===== src/rtl/writeback_step_pkg.sv =====
// writeback_step_pkg: shared memOp encodings, writeback FSM states and datapath width default
package writeback_step_pkg;
  localparam int XLEN_DEF = 32;
  typedef enum logic [3:0] {
    OP_LB  = 4'd0,
    OP_LH  = 4'd1,
    OP_LW  = 4'd2,
    OP_LBU = 4'd4,
    OP_LHU = 4'd5,
    OP_SB  = 4'd8,
    OP_SH  = 4'd9,
    OP_SW  = 4'd10
  } mem_op_e;
  typedef enum logic [1:0] {S_IDLE, S_WAIT_LOAD, S_COMMIT} state_e;
endpackage


===== src/rtl/writeback_step_load_align_extend.sv =====
// load_align_extend: selects the addressed byte/halfword of a load word, extends it and flags misalignment
module load_align_extend
  import writeback_step_pkg::*;
#(
  parameter int XLEN = XLEN_DEF
) (
  input  logic [3:0]      memop_i,
  input  logic [1:0]      offset_i,
  input  logic [XLEN-1:0] word_i,
  output logic [XLEN-1:0] data_o,
  output logic            misalign_o
);
  logic [7:0]  b;
  logic [15:0] h;
  logic        is_b, is_h;
  always_comb begin
    b = offset_i == 2'd0 ? word_i[7:0] :
        offset_i == 2'd1 ? word_i[15:8] :
        offset_i == 2'd2 ? word_i[23:16] : word_i[31:24];
    h = offset_i[1] ? word_i[31:16] : word_i[15:0];
    is_b = memop_i == OP_LB || memop_i == OP_LBU;
    is_h = memop_i == OP_LH || memop_i == OP_LHU;
    data_o = memop_i == OP_LB  ? {{(XLEN-8){b[7]}}, b} :
             memop_i == OP_LBU ? {{(XLEN-8){1'b0}}, b} :
             memop_i == OP_LH  ? {{(XLEN-16){h[15]}}, h} :
             memop_i == OP_LHU ? {{(XLEN-16){1'b0}}, h} : word_i;
    misalign_o = is_b ? 1'b0 : is_h ? offset_i[0] : offset_i != 2'd0;
  end
endmodule


===== src/rtl/writeback_step.sv =====
// writeback_step: final pipeline stage; retires ALU results and loads into the register file, stalls on pending loads
module writeback_step
  import writeback_step_pkg::*;
#(
  parameter int XLEN       = XLEN_DEF,
  parameter int REG_ADDR_W = 5,
  parameter int CNT_W      = 32
) (
  input  logic                  clk_i,
  input  logic                  rst_i,
  input  logic                  enable_step_i,
  input  logic                  valid_i,
  output logic                  ready_o,
  input  logic                  mem_read_i,
  input  logic                  mem_write_i,
  input  logic [3:0]            memOp_i,
  input  logic [REG_ADDR_W-1:0] rd_i,
  input  logic [XLEN-1:0]       alu_result_i,
  input  logic                  load_valid_i,
  input  logic [XLEN-1:0]       load_data_i,
  output logic                  rf_we_o,
  output logic [REG_ADDR_W-1:0] rf_addr_o,
  output logic [XLEN-1:0]       rf_data_o,
  output logic                  misalign_o,
  output logic [CNT_W-1:0]      retired_o
);
  state_e                state_q, state_d;
  logic [3:0]            memop_q;
  logic [REG_ADDR_W-1:0] rd_q;
  logic [1:0]            off_q;
  logic                  got_data_q;
  logic [XLEN-1:0]       ld_data_q;
  logic                  we_q, we_d, mis_q, mis_d;
  logic [REG_ADDR_W-1:0] addr_q, addr_d;
  logic [XLEN-1:0]       data_q, data_d;
  logic [CNT_W-1:0]      cnt_q;
  logic [XLEN-1:0]       ext;
  logic                  ext_mis, acc, commit, load_done;
  assign ready_o   = state_q != S_WAIT_LOAD;
  assign acc       = valid_i && ready_o && enable_step_i;
  assign commit    = state_q == S_COMMIT && enable_step_i;
  assign load_done = state_q == S_WAIT_LOAD && enable_step_i && (got_data_q || load_valid_i);
  assign rf_we_o    = commit && we_q;
  assign misalign_o = commit && mis_q;
  assign rf_addr_o  = addr_q;
  assign rf_data_o  = data_q;
  assign retired_o  = cnt_q;
  load_align_extend #(.XLEN(XLEN)) u_align (
    .memop_i   (memop_q),
    .offset_i  (off_q),
    .word_i    (got_data_q ? ld_data_q : load_data_i),
    .data_o    (ext),
    .misalign_o(ext_mis)
  );
  always_comb begin
    state_d = acc ? (mem_read_i ? S_WAIT_LOAD : S_COMMIT) :
              commit ? S_IDLE :
              load_done ? S_COMMIT : state_q;
    addr_d  = addr_q;
    data_d  = data_q;
    we_d    = we_q;
    mis_d   = mis_q;
    if (acc && !mem_read_i) begin
      addr_d = rd_i;
      data_d = alu_result_i;
      we_d   = !mem_write_i && rd_i != '0;
      mis_d  = 1'b0;
    end else if (load_done) begin
      addr_d = rd_q;
      data_d = ext;
      we_d   = !ext_mis && rd_q != '0;
      mis_d  = ext_mis;
    end
  end
  always_ff @(posedge clk_i or negedge rst_i) begin
    if (!rst_i) begin
      state_q    <= S_IDLE;
      memop_q    <= '0;
      rd_q       <= '0;
      off_q      <= '0;
      got_data_q <= 1'b0;
      ld_data_q  <= '0;
      we_q       <= 1'b0;
      mis_q      <= 1'b0;
      addr_q     <= '0;
      data_q     <= '0;
      cnt_q      <= '0;
    end else begin
      state_q <= state_d;
      addr_q  <= addr_d;
      data_q  <= data_d;
      we_q    <= we_d;
      mis_q   <= mis_d;
      if (acc) begin
        memop_q <= memOp_i;
        rd_q    <= rd_i;
        off_q   <= alu_result_i[1:0];
      end
      got_data_q <= state_q == S_WAIT_LOAD && state_d == S_WAIT_LOAD && (got_data_q || load_valid_i);
      if (state_q == S_WAIT_LOAD && load_valid_i && !got_data_q) ld_data_q <= load_data_i;
      if (commit && !mis_q) cnt_q <= cnt_q + CNT_W'(1);
    end
  end
endmodule


===== config.mk =====
export PLATFORM = ihp-sg13g2
export DESIGN_NAME = writeback_step
export DESIGN_NICKNAME = d
export VERILOG_FILES = /design/src/rtl/writeback_step_pkg.sv /design/src/rtl/writeback_step_load_align_extend.sv /design/src/rtl/writeback_step.sv
export SDC_FILE = /design/constraint.sdc
export NUM_CORES = 1
export LEC_CHECK = 0
export BUFFER_PORTS_ARGS = -buffer_cell sg13g2_buf_2
export CELL_PAD_IN_SITES_DETAIL_PLACEMENT = 1
export CELL_PAD_IN_SITES_GLOBAL_PLACEMENT = 2
export CORE_ASPECT_RATIO = 1.4
export CORE_UTILIZATION = 39
export CTS_BUF_LIST = sg13g2_buf_8 sg13g2_buf_16
export DETAILED_ROUTE_END_ITERATION = 10
export PLACE_DENSITY = 0.9
export SYNTH_ARGS = -nofsm -noshare
export SYNTH_HDL_FRONTEND = slang
export SYNTH_HIERARCHICAL = 1
export SYNTH_SLANG_ARGS = --single-unit

===== constraint.sdc =====
create_clock -name clk_i -period 2.2 [get_ports clk_i]
set_input_delay 0.55 -clock clk_i [delete_from_list [all_inputs] [get_ports clk_i]]
set_output_delay 0.55 -clock clk_i [all_outputs]
set_load 0.01 [all_outputs]

==> metrics.md, run 1 <==
| Metric | Value |
|---|---|
| Run status | `complete, but fails checks` |
| Failing checks | `fanout limit` |
| Final Hold Fails | `0` |
| Cell taking the most area after synthesis | `sg13g2_dfrbpq_1` |
| Clock share of power | `0.328` |
| Count of hold buffers inserted by post-cts repair | `0` |
| Period utilisation layout | `0.838` |
| Parity-gate share of the synthesized area counting xor and xnor cells | `0.0393` |
| Number of max-fanout violations in the final report | `1` |
| Final nets | `846` |
| Power density over the cells | `629 nW/um^2` |
| Arrival time reported for the critical path endpoint | `2090 ps` |
| Warnings from Yosys | `4` |
| Initial Utilization | `0.395` |
| Final setup violation count | `0` |
| Worst hold slack across all endpoints | `279 ps` |
| Number of buffers added on ports | `around 150` |
| Gate Count Post-Synth | `~540` |
| Total I/O pin count | `between 150 and 200` |
| Launching point of the worst reg2reg path | `got_data_q` |
| Global-route total usage across every layer | `0.0861` |
| Synth unique cells | `37` |
| Number of design rule violations left after detail routing | `0` |
| Utilization after layout | `0.490` |
| Total die area | `43900 sq um` |
| Maximum level of the CTS H-tree | `5` |
| Clock buffer depth | `3` |
| Startpoint of the worst hold path | `retired_o[31]` |
| Internal power contribution | `7.21 mW` |
| Mux share of post-synthesis cell area | `0.295` |
| Fin crit period | `1840 ps` |
| Share of the synthesized area in compound gates (AO/OA/AOI/OAI) | `0.0279` |
| Syn Area/Cell | `22.0 sq um` |
| Clock Sink Count | `117` |
| Fraction of synthesized cell area taken by the top area cell type | `0.485` |
| FF+latch count, synth | `117` |
| Pin count of the biggest net entering global routing | `17` |
| Worst Setup Slack, final | `357 ps` |
| Commonest non-fill, non-tap cell in the layout | `sg13g2_mux2_1` |
| Post-cts sizing count | `0` |
| Post-CTS Setup Inserts | `0` |
| Residual overflow from global routing | `0` |
| TritonCTS clock tree | `built` |
| Clock-pin slew reported for the worst setup and hold paths after clock tree synthesis | `20 ps` |
| Ranking of synthesized cells by area | `sg13g2_dfrbpq_1 48%, sg13g2_mux2_1 27%, sg13g2_nor4_2 2.8%, sg13g2_xor2_1 2.6%, sg13g2_mux4_1 2.3%` |
| RSZ-0062 raised after global routing | `no` |
| Power share of the combinational group | `0.212` |
| Mean routed wirelength per cell | `about 36 um` |
| Tap cells | `0` |
| Number of global-route vias before repair | `~5500` |
| Die X-Extent | `182 um` |
| Total negative slack | `0 ps` |
| Sort of element at the end of the critical path | `register` |
| Largest fanout on the critical path | `8` |
| Highest Clock Rate | `543 MHz` |
| Leading cell types in the layout, fill and taps excluded | `173 x sg13g2_mux2_1, 155 x sg13g2_buf_2, 117 x sg13g2_dfrbpq_1` |
| Worst setup path category | `reg2reg` |
| Routed vias/inst | `slightly above 6` |
| Area growth syn-to-layout | `24.3%` |
| Max transition margin | `0.768` |
| Total nets after synthesis | `617` |
| Final antenna diode count | `0` |
| Antenna violations before repair | `0` |
| Pre-Repair DR Iteration Count | `4` |
| Commonest register cell after synthesis | `sg13g2_dfrbpq_1` |
| Number of buffers created by CTS | `49` |
| Count of max-cap constraint violations | `0` |
| Part of the Yosys area used for sequential elements | `0.485` |
| Post-synthesis cell area | `between 10000 and 15000 sq um` |
| Max IR drop VDD | `8490 uV` |
| Standard-cell row count | `54` |
| Half-perimeter wire length of the detailed placement result | `21300 um` |
| Floorplan Core Area | `approximately 30000 sq um` |
| Worst hold path type | `reg2reg` |
| Latest clock arrival within the worst-skew pair | `370 ps` |
| Antenna-violating nets left | `0` |
| Total detailed-routing wirelength | `approximately 28000 um` |
| Leakage component of the power | `1000 nW` |
| Worst-Margin Slew | `581 ps` |
| Main combinational cell family by area after synthesis | `multiplexers` |
| Global placer's final weighted congestion | `0.534` |
| Critical path data required time | `between 2000 and 2500 ps` |
| Switching pwr | `2.03 mW` |
| Element type at the critical path start | `register` |
| Share of layout cells above drive strength 1 | `0.295` |
| First-iteration detailed-routing DRC count | `256` |
| Switching share of total power | `0.220` |
| Proportion of power drawn by flip-flops and latches | `0.460` |
| Worst slack after detailed placement | `between 200 and 300 ps` |
| Max Transition Viols Final | `0` |
| Die outline height | `between 200 and 250 um` |
| Via total after detailed routing | `4823` |
| Clk Tree Root Cell | `sg13g2_buf_8` |
| Wire length of the first global-routing pass | `42300 um` |
| Post-synthesis simple-gate area fraction | `0.0890` |
| Worst setup path startpoint | `got_data_q` |
| Setup skew after layout | `5.28 ps` |
| Final Power | `approximately 9 mW` |
cells by family after synthesis:
| kind of cell | after synthesis |
|---|---|
| mux | 184 |
| flops | 117 |
| simple gates | 92 |
| buf+inv | 77 |
| compound gates | 35 |
| xor+xnor | 32 |
per-layer routing:
layer / wire length, um / track usage
Metal3: 10800 / 0.120
Metal2: 16300 / 0.234
Metal4: 412 / 0.00409
Metal5: 0 / 0
sequential cells by signal, indices dropped and copies added, names as in the netlist, 2 cells and up:
name / cells
ld_data_q: 32
retired_o: 32
rf_data_o: 32
rd_q: 5
rf_addr_o: 5
memop_q: 4
off_q: 2
state_q: 2
layout make-up:
class	count	area, sq um
clock inverter	11	59.9
fill	1906	15300
inverter	39	212
clock buffer	49	1500
timing repair buffer	216	1870
sequential	117	5730
multi-input combinational	343	5330
worst paths after layout:
path / end / depth (start not counted) / slack [ps]
max reg2reg: rf_data_o[19] / 9 / 360
min reg2reg: retired_o[31] / 1 / 280
max: rf_data_o[19] / 9 / 360
min: retired_o[31] / 1 / 280
min in group asynchronous: ld_data_q[20] / 2 / 640
max in group asynchronous: rf_addr_o[2] / 3 / 1180
power by group through the flow:
stage | Combinational (mW) | Sequential (mW) | Clock [mW]
2_1_floorplan | 1.28 | 4.22 | 0
3_3_place_gp | 1.88 | 4.24 | 0
3_5_place_dp | 1.95 | 4.27 | 0
4_1_cts | 1.98 | 4.26 | 3.05
5_1_grt | 2.13 | 4.32 | 3.17
6_report | 1.96 | 4.25 | 3.03
through the flow:
stage | std cells | area, sq um
finish | 775 | 14700
floorplan | 537 | 11800
global placement | 715 | 13100
detailed placement | 715 | 13100
CTS | 775 | 14700
global route | 775 | 14700
synth_stat cells (6+ instances only):
master             n
sg13g2_nor4_2     15
sg13g2_o21ai_1    22
sg13g2_nand3_1     8
sg13g2_dfrbpq_1  117
sg13g2_xnor2_1    11
sg13g2_nand4_1     6
sg13g2_buf_8       7
sg13g2_nor2_1     14
sg13g2_nor3_1      7
sg13g2_buf_4      10
sg13g2_inv_1      39
sg13g2_a21oi_1    10
sg13g2_mux4_1      7
sg13g2_mux2_1    173
sg13g2_nand2_1    16
sg13g2_xor2_1     21
sg13g2_buf_2       8
sg13g2_buf_1      11
critical path: stages (launching register included):
cell and delay, ps:
sg13g2_dfrbpq_1 270, sg13g2_buf_1 190, sg13g2_mux2_1 140, sg13g2_mux2_2 130
sg13g2_mux2_2 110, sg13g2_nand3b_1 320, sg13g2_buf_1 210, sg13g2_o21ai_1 100
sg13g2_mux2_1 150, sg13g2_mux2_1 100
No activity file was read; power rests on OpenSTA's default activity.
==> run 2, diff against run 1 <==
--- a/config.mk
+++ b/config.mk
@@ -9,10 +9,10 @@
 export CELL_PAD_IN_SITES_DETAIL_PLACEMENT = 1
 export CELL_PAD_IN_SITES_GLOBAL_PLACEMENT = 2
 export CORE_ASPECT_RATIO = 1.4
-export CORE_UTILIZATION = 39
+export CORE_UTILIZATION = 35
 export CTS_BUF_LIST = sg13g2_buf_8 sg13g2_buf_16
 export DETAILED_ROUTE_END_ITERATION = 10
-export PLACE_DENSITY = 0.9
+export PLACE_DENSITY = 0.86
 export SYNTH_ARGS = -nofsm -noshare
 export SYNTH_HDL_FRONTEND = slang
 export SYNTH_HIERARCHICAL = 1
==> constraint.sdc (replaced) <==
create_clock -name clk_i -period 1.5 [get_ports clk_i]
set_input_delay 0.375 -clock clk_i [delete_from_list [all_inputs] [get_ports clk_i]]
set_output_delay 0.375 -clock clk_i [all_outputs]
set_load 0.01 [all_outputs]
==> metrics.md, run 2 (same netlist as run 1, synthesis figures left out) <==
| Metric | Value |
|---|---|
| Run status | `complete, but fails checks` |
| Failing checks | `fanout limit` |
| Antenna violations before repair | `0` |
| Global-route total usage across every layer | `0.0786` |
| Standard-cell row count | `between 50 and 60` |
| Placed cell count | `between 700 and 800` |
| Number of global-route vias before repair | `5514` |
| Largest fanout on the critical path | `7` |
| Pre-Repair DR Iteration Count | `4` |
| Clk Tree Root Cell | `sg13g2_buf_8` |
| Pin count of the biggest net entering global routing | `17` |
| Leading cell types in the layout, fill and taps excluded | `173 x sg13g2_mux2_1, 166 x sg13g2_buf_2, 114 x sg13g2_dfrbpq_1` |
| Final nets | `roughly 890` |
| Worst hold path type | `in2reg` |
| Latest clock arrival within the worst-skew pair | `370 ps` |
| Setup skew after layout | `roughly 11 ps` |
| Antenna-violating nets left | `0` |
| Routed vias/inst | `slightly above 6` |
| Non-Filler Instances | `820` |
| Number of max-fanout violations in the final report | `1` |
| Final setup violation count | `0` |
| Clock buffer depth | `3` |
| Crit-path slowest cell | `sg13g2_dfrbpq_2` |
| First-iteration detailed-routing DRC count | `274` |
| Sort of element at the end of the critical path | `register` |
| Worst setup path category | `reg2reg` |
| Leakage component of the power | `between 1000 and 1500 nW` |
| Power density over the cells | `~900 nW/um^2` |
| Initial Utilization | `0.354` |
| Via total after detailed routing | `around 5000` |
| Mean routed wirelength per cell | `approximately 34 um` |
| Number of buffers created by CTS | `49` |
| Residual overflow from global routing | `0` |
| Clock-pin slew reported for the worst setup and hold paths after clock tree synthesis | `20 ps` |
| Count of hold buffers inserted by post-cts repair | `0` |
| Total die area | `48100 sq um` |
| Total cell area at the placement stage | `13600 sq um` |
| RSZ-0062 raised after global routing | `yes` |
| Clock Sink Count | `around 120` |
| Crit-path leading delay family | `multiplexers` |
| Total detailed-routing wirelength | `28200 um` |
| Post-route cell area | `15300 sq um` |
| Die X-Extent | `~190 um` |
| Total I/O pin count | `152` |
| Critical path data required time | `1750 ps` |
| Maximum level of the CTS H-tree | `5` |
| Commonest non-fill, non-tap cell in the layout | `sg13g2_mux2_1` |
| Die outline height | `253 um` |
| Buffers & Inverters on Critical Path | `2` |
| TritonCTS clock tree | `built` |
| Period utilisation layout | `0.960` |
| Worst hold slack across all endpoints | `194 ps` |
| Fin crit period | `1440 ps` |
| Tap cells | `0` |
| Crit-path max cell delay | `about 230 ps` |
| Number of design rule violations left after detail routing | `0` |
| Count of max-cap constraint violations | `0` |
| Total negative slack | `0 ps` |
| Floorplan Core Area | `33400 sq um` |
| Max transition margin | `0.870` |
| Final Hold Fails | `0` |
| Global placer's final weighted congestion | `0.535` |
| Max Transition Viols Final | `0` |
| Half-perimeter wire length of the detailed placement result | `between 20000 and 25000 um` |
| Critical Path Most Common Cell | `sg13g2_mux2_1` |
| Area growth syn-to-layout | `29.2%` |
| Worst-Margin Slew | `326 ps` |
| Final antenna diode count | `0` |
| Total length of routed Metal3 wires | `~11000 um` |
| Number of buffers added on ports | `151` |
| Share of layout cells above drive strength 1 | `0.324` |
| Highest Clock Rate | `695 MHz` |
| Arrival time reported for the critical path endpoint | `around 1700 ps` |
| Routed Metal4 length | `~430 um` |
| Cell-by-cell listing of the critical path | `mux2_1 > mux2_2 > buf_8 > a221oi_1 > buf_4 > a21oi_2 > mux2_1 > mux2_1` |
| Element type at the critical path start | `register` |
| Max IR drop VDD | `7710 uV` |
| Wire length of the first global-routing pass | `42400 um` |
| Wire length on Metal2 | `about 17000 um` |
-- run 2: where the power goes --
group | switching [mW] | internal (mW)
Clock | 1.25 | 3.18
Sequential | 0.510 | 5.74
Combinational | 1.24 | 1.78
-- run 2: stage by stage --
| step | total power, mW | utilization | worst slack [ps] |
|---|---|---|---|
| after floorplan | 8.07 | - | 11.8 |
| after global placement | 9.08 | 0.408 | -36.2 |
| after detailed placement | 9.24 | 0.408 | -108 |
| after CTS | 13.7 | 0.455 | 8.26 |
| after global routing | 14.3 | 0.457 | -39.3 |
| final | 13.7 | 0.457 | 60.4 |
-- run 2: what timing repair did --
item	4_1_cts	5_1_grt
endpoints found under the setup margin	28	19
resized for setup	2	13
setup buffers	1	2
pin swaps	1	2
-- run 2: routing by layer --
layer	GRT usage	vias up	share of wire
Metal5	0	-	0
Metal4	0.000363	0	0.015
Metal3	0.106	59	0.38
Metal2	0.220	2418	0.61
Metal1	-	2564	-
-- run 2: layout make-up --
| cell class | instances | area [sq um] |
|---|---|---|
| inverters | 39 | 212 |
| clock buffers | 49 | 1500 |
| clock inverters | 11 | 59.9 |
| repair buffers | 261 | 2410 |
| flip-flops and latches | 117 | 5740 |
| fillers | 2172 | 18100 |
| multi-input cells | 343 | 5360 |
-- run 2: worst register-to-register path, stage by stage (launching register included) --
cell and delay (ps):
sg13g2_dfrbpq_2 230, sg13g2_mux2_1 190, sg13g2_mux2_2 150, sg13g2_buf_8 80
sg13g2_a221oi_1 150, sg13g2_buf_4 180, sg13g2_a21oi_2 60, sg13g2_mux2_1 140
sg13g2_mux2_1 130
-- run 2: worst paths after layout --
kind                             startpoint            end  slack (ps)  cells past startpoint
setup / recovery                 got_data_q  rf_data_o[14]          60                      8
hold / removal             alu_result_i[17]  rf_data_o[17]         190                      2
setup reg to reg                 got_data_q  rf_data_o[14]          60                      8
hold reg to reg               retired_o[10]  retired_o[10]         290                      1
max in group asynchronous             rst_i  ld_data_q[22]         750                      3
min in group asynchronous             rst_i   rf_data_o[9]         290                      1
